[src/rtl/alu_iterative_pkg.sv]
// Shared definitions for the iterative execute-stage ALU: operation codes,
// FSM state encoding and shift-kind encoding.
package alu_iterative_pkg;

   // Operation codes; must stay in step with alu_controller.
   localparam logic [3:0] ALUADD  = 4'h0;
   localparam logic [3:0] ALUSUB  = 4'h1;
   localparam logic [3:0] ALUXOR  = 4'h2;
   localparam logic [3:0] ALUOR   = 4'h3;
   localparam logic [3:0] ALUAND  = 4'h4;
   localparam logic [3:0] ALUSLL  = 4'h5;
   localparam logic [3:0] ALUSRL  = 4'h6;
   localparam logic [3:0] ALUSRA  = 4'h7;
   localparam logic [3:0] ALUSLT  = 4'h8;
   localparam logic [3:0] ALUSLTU = 4'h9;

   typedef enum logic [1:0] {
      ST_IDLE  = 2'd0,
      ST_SHIFT = 2'd1,
      ST_DONE  = 2'd2
   } state_e;

   typedef enum logic [1:0] {
      SH_LL = 2'd0,
      SH_RL = 2'd1,
      SH_RA = 2'd2
   } shift_e;

   function automatic logic is_shift(input logic [3:0] op);
      return (op == ALUSLL) || (op == ALUSRL) || (op == ALUSRA);
   endfunction

   function automatic shift_e shift_kind(input logic [3:0] op);
      case (op)
         ALUSRL:  return SH_RL;
         ALUSRA:  return SH_RA;
         default: return SH_LL;
      endcase
   endfunction

endpackage

[src/rtl/alu_single_op.sv]
// Single-cycle combinational ALU core: ADD/SUB/XOR/OR/AND/SLT/SLTU.
// Any other code (including shift codes) evaluates as ADD.
module alu_single_op
   import alu_iterative_pkg::*;
#(
   parameter int unsigned WIDTH  = 32,
   parameter int unsigned AWIDTH = 4
) (
   input  logic [AWIDTH-1:0] aluop,
   input  logic [WIDTH-1:0]  a,
   input  logic [WIDTH-1:0]  b,
   output logic [WIDTH-1:0]  y
);

   // Operation select; undefined codes fall through to ADD like the controller.
   always_comb begin
      y = a + b;
      case (4'(aluop))
         ALUSUB:  y = a - b;
         ALUXOR:  y = a ^ b;
         ALUOR:   y = a | b;
         ALUAND:  y = a & b;
         ALUSLT: begin
            y    = '0;
            y[0] = ($signed(a) < $signed(b));
         end
         ALUSLTU: begin
            y    = '0;
            y[0] = (a < b);
         end
         default: y = a + b;
      endcase
   end

endmodule

[src/rtl/alu_iterative.sv]
// Multi-cycle ALU: single-cycle ops via alu_single_op, shifts one bit per
// cycle. Valid/ready on both sides; DONE can hand off and accept in one cycle.
module alu_iterative
   import alu_iterative_pkg::*;
#(
   parameter int unsigned WIDTH  = 32,
   parameter int unsigned AWIDTH = 4
) (
   input  logic              clk,
   input  logic              rst_n,
   input  logic              in_valid,
   output logic              in_ready,
   input  logic [AWIDTH-1:0] aluop,
   input  logic [WIDTH-1:0]  op_a,
   input  logic [WIDTH-1:0]  op_b,
   output logic              out_valid,
   input  logic              out_ready,
   output logic [WIDTH-1:0]  result,
   output logic              zero
);

   localparam int unsigned CW = $clog2(WIDTH);

   state_e          state, state_nx;
   shift_e          kind_q, kind_nx;
   logic [WIDTH-1:0] res_q, res_nx;
   logic [CW-1:0]    cnt_q, cnt_nx;
   logic [WIDTH-1:0] op_res;
   logic [CW-1:0]    amt;
   logic             accept;

   function automatic logic [WIDTH-1:0] shift1(input shift_e k, input logic [WIDTH-1:0] v);
      case (k)
         SH_LL:   return {v[WIDTH-2:0], 1'b0};
         SH_RL:   return {1'b0, v[WIDTH-1:1]};
         default: return {v[WIDTH-1], v[WIDTH-1:1]};
      endcase
   endfunction

   alu_single_op #(
      .WIDTH  (WIDTH),
      .AWIDTH (AWIDTH)
   ) u_single_op (
      .aluop (aluop),
      .a     (op_a),
      .b     (op_b),
      .y     (op_res)
   );

   // Handshake decode; in_ready depends combinationally on out_ready.
   always_comb begin
      amt       = op_b[CW-1:0];
      in_ready  = (state == ST_IDLE) || ((state == ST_DONE) && out_ready);
      accept    = in_valid && in_ready;
      out_valid = (state == ST_DONE);
      zero      = (res_q == '0);
      result    = res_q;
   end

   // Next-state: advance the shift or release the result, then let a new
   // accept override (this is what makes DONE->new op bubble-free).
   always_comb begin
      state_nx = state;
      res_nx   = res_q;
      cnt_nx   = cnt_q;
      kind_nx  = kind_q;
      case (state)
         ST_SHIFT: begin
            res_nx = shift1(kind_q, res_q);
            cnt_nx = cnt_q - CW'(1);
            if (cnt_q == CW'(1)) state_nx = ST_DONE;
         end
         ST_DONE: begin
            if (out_ready) state_nx = ST_IDLE;
         end
         default: ;
      endcase
      if (accept) begin
         if (is_shift(4'(aluop))) begin
            kind_nx = shift_kind(4'(aluop));
            if (amt == '0) begin
               res_nx   = op_a;
               cnt_nx   = '0;
               state_nx = ST_DONE;
            end else begin
               res_nx   = shift1(kind_nx, op_a);
               cnt_nx   = amt - CW'(1);
               state_nx = (amt == CW'(1)) ? ST_DONE : ST_SHIFT;
            end
         end else begin
            res_nx   = op_res;
            cnt_nx   = '0;
            state_nx = ST_DONE;
         end
      end
   end

   // State, result, counter and latched shift kind.
   always_ff @(posedge clk or negedge rst_n) begin
      if (!rst_n) begin
         state  <= ST_IDLE;
         res_q  <= '0;
         cnt_q  <= '0;
         kind_q <= SH_LL;
      end else begin
         state  <= state_nx;
         res_q  <= res_nx;
         cnt_q  <= cnt_nx;
         kind_q <= kind_nx;
      end
   end

endmodule

[config.mk]
export PLATFORM = ihp-sg13g2
export DESIGN_NAME = alu_iterative
export DESIGN_NICKNAME = d
export VERILOG_FILES = /design/src/rtl/alu_iterative_pkg.sv /design/src/rtl/alu_single_op.sv /design/src/rtl/alu_iterative.sv
export SDC_FILE = /design/constraint.sdc
export NUM_CORES = 1
export LEC_CHECK = 0
export ABC_AREA = 1
export BUFFER_PORTS_ARGS = -buffer_cell sg13g2_buf_4
export CORE_AREA = 24 24 189 192
export DETAILED_ROUTE_END_ITERATION = 16
export DIE_AREA = 0 0 213 216
export HOLD_SLACK_MARGIN = 0.06
export MAX_ROUTING_LAYER = Metal4
export PLACE_DENSITY_LB_ADDON = 0.12
export SYNTH_ARGS = -nofsm -noshare
export SYNTH_HDL_FRONTEND = slang
export SYNTH_SLANG_ARGS = --single-unit
[constraint.sdc]
create_clock -name clk -period 3.25 [get_ports clk]
set_clock_uncertainty 0.2 [all_clocks]
set_input_delay 0.65 -clock clk [delete_from_list [all_inputs] [get_ports clk]]
set_output_delay 0.65 -clock clk [all_outputs]
set_load 0.1 [all_outputs]
==> metrics <==
clock buffer depth 2; Slew headroom 84.2%; largest net degree at the start of global routing 9; total grt overflow 0; Netlist cell types 34; n_taps 0; antenna violation net count after detailed routing 0; Tmin final ~3000 ps; Final HPWL DP ~31000 um; r2r worst-path depth 10; FF-to-FF setup slack 1450 ps; Area growth syn-to-layout 12.9%; CP max FO 5; Syn Area/Cell approximately 9.8 sq um; final setup vio count 0; Post-CTS Setup Bufs 0; FP Rows 43; antenna cell count 0; Die Area 46000 sq um; Post-CTS Hold Buffers 0; achievable frequency ~330 MHz; DRC 0; CTS tree done; power per cell area 266 nW/um^2; I/O pin count 107; layout net count 1587; Sinks on Clock Net 41; Metal2 Wirelength 17600 um; Reg2Reg Capture Point result[16]; beginning of the worst hold path kind_q[0]; Non-Filler Instances 1520; commonest non-fill, non-tap cell in the layout nand2_1; WL Metal4 a little under 2000 um; CTS Buf Count 9; synthesized netlist net count about 1400; Slew @ Worst Pin slightly below 400 ps; post-cts resize count 0; RSZ-0062 raised after global routing false; r2r startpoint state[1]; clock slew at reported path FFs 30 ps; Worst Hold Path Cells 2; MaxCap Viol Count 0; Tot GR Track Use 14.3%; Mapped Cells approximately 1400; crit path DAT ~2900 ps; port bufs 106; DR WL/cell ~24 um; post-route clock period utilization 92.4%; vias in the first global route 9173; DRT Wirelength 36600 um; antenna violations before repair 0; initial core utilization 50.2%; core area 26800 sq um; crit-path max cell delay 130 ps; slowest cell on the critical path nand3_1; root buf cell buf_8; Via Count 9315; Total Neg Setup Slack 0 ps; Seq/Total Area, Yosys 15.0%; Hold Path Sink kind_q[0]; htree depth 3; status complete, no violations; first-pass GRT wire length around 57000 um; WL Metal3 17000 um; synthesized flop and latch total 41; YS warnings 1; most frequent cells in the layout nand2_1, nor2_1, inv_1, a21oi_1, o21ai_1; Pleak 774 nW; share of layout cells above drive strength 1 16.8%; DP Cell Count 1504; CP Launch Type primary input; pins over their fanout limit 0; Core Util, Final 56.6%; DRT Pass-1 Iters 5; First DRT Iteration DRCs 568; Max Slew Vio Count 0; worst hold path type flip-flop to flip-flop; via/cell ratio around 6.1; most used cell, CP nand2_2; Final Hold Viols 0; worst path required time a little over 3000 ps; Worst setup EP type flip-flop; kind of critical path primary input to flip-flop; top layer in use Metal4; die height approximately 220 um; VDD IR max 7.78 mV; Die W between 200 and 250 um; Worst-Skew Late Latency 180 ps; Placer Congestion 0.634; Post-Syn Area 13400 sq um
## how the worst max path moves through the flow
stage	from	to	slack (ps)
CTS	op_b[1]	result[31]	290
floorplan	op_b[0]	result[31]	510
global placement	op_a[1]	result[31]	120
finish	op_b[1]	result[31]	250
global route	op_b[1]	result[31]	40
detailed placement	op_b[1]	result[31]	100
## where the power goes
| part | switching [mW] | total (mW) | internal, mW |
|---|---|---|---|
| combinational | 1.72 | 2.46 | 0.736 |
| clock | 0.161 | 0.371 | 0.210 |
| sequential | 0.162 | 1.21 | 1.05 |
## layout make-up
type                       count  area, sq um
inverter                     185         1070
clock buffer                   9          212
multi-input combinational   1080         9610
clock inverter                 7         38.1
timing repair buffer         198         2210
fill                        1718        11600
sequential                    41         2010
## routing by layer
layer   vias to the layer above  global-route usage (%)
Metal5                        -                       -
Metal4                        0                   0.159
Metal3                      256                    17.7
Metal2                     4247                    24.0
Metal1                     4812                       -
## sequential cells by signal, summed over array words and instances, names as in the netlist
| name | cells |
|---|---|
| result | 32 |
| cnt_q | 5 |
| kind_q | 2 |
| state | 2 |
## synth_stat cells, drive strengths merged
master,instances,area (sq um)
a21o,5,63.5
a21oi,164,1520
a221oi,19,276
a22oi,40,434
and2,9,81.6
and4,1,14.5
buf,60,735
dfrbpq,41,2010
inv,185,1070
nand2,316,2600
nand2b,21,223
nand3,70,635
nand3b,5,63.5
nand4,11,120
nor2,210,1580
nor2b,26,261
nor3,13,125
nor4,5,54.4
o21ai,153,1390
xnor2,10,145
xor2,2,29.0
## logic make-up after synthesis
family	Yosys count	synth area share (%)
simple gates	687	42.9
compound gates	381	27.4
buf+inv	245	13.5
flops	41	15.0
xor+xnor	12	1.30
## worst max-delay path, delay by kind of cell
family	cells	cell delay (ps)
AOI/OAI and AO/OA	1	60
buffers and inverters	2	130
and+or+nand+nor	30	2040
## metrics by stage
stage | instance area, sq um | total power [mW] | hold WS [ps] | worst slack (ps)
floorplan | 13400 | 2.99 | 77.7 | 509
global placement | 14900 | 3.65 | 93.0 | 116
detailed placement | 14900 | 3.66 | 91.7 | 97.4
CTS | 15200 | 4.04 | 103 | 292
global route | 15200 | 4.30 | 121 | 38.6
finish | 15200 | 4.04 | 102 | 247
Note: power is estimated with default switching activity, not from simulation.
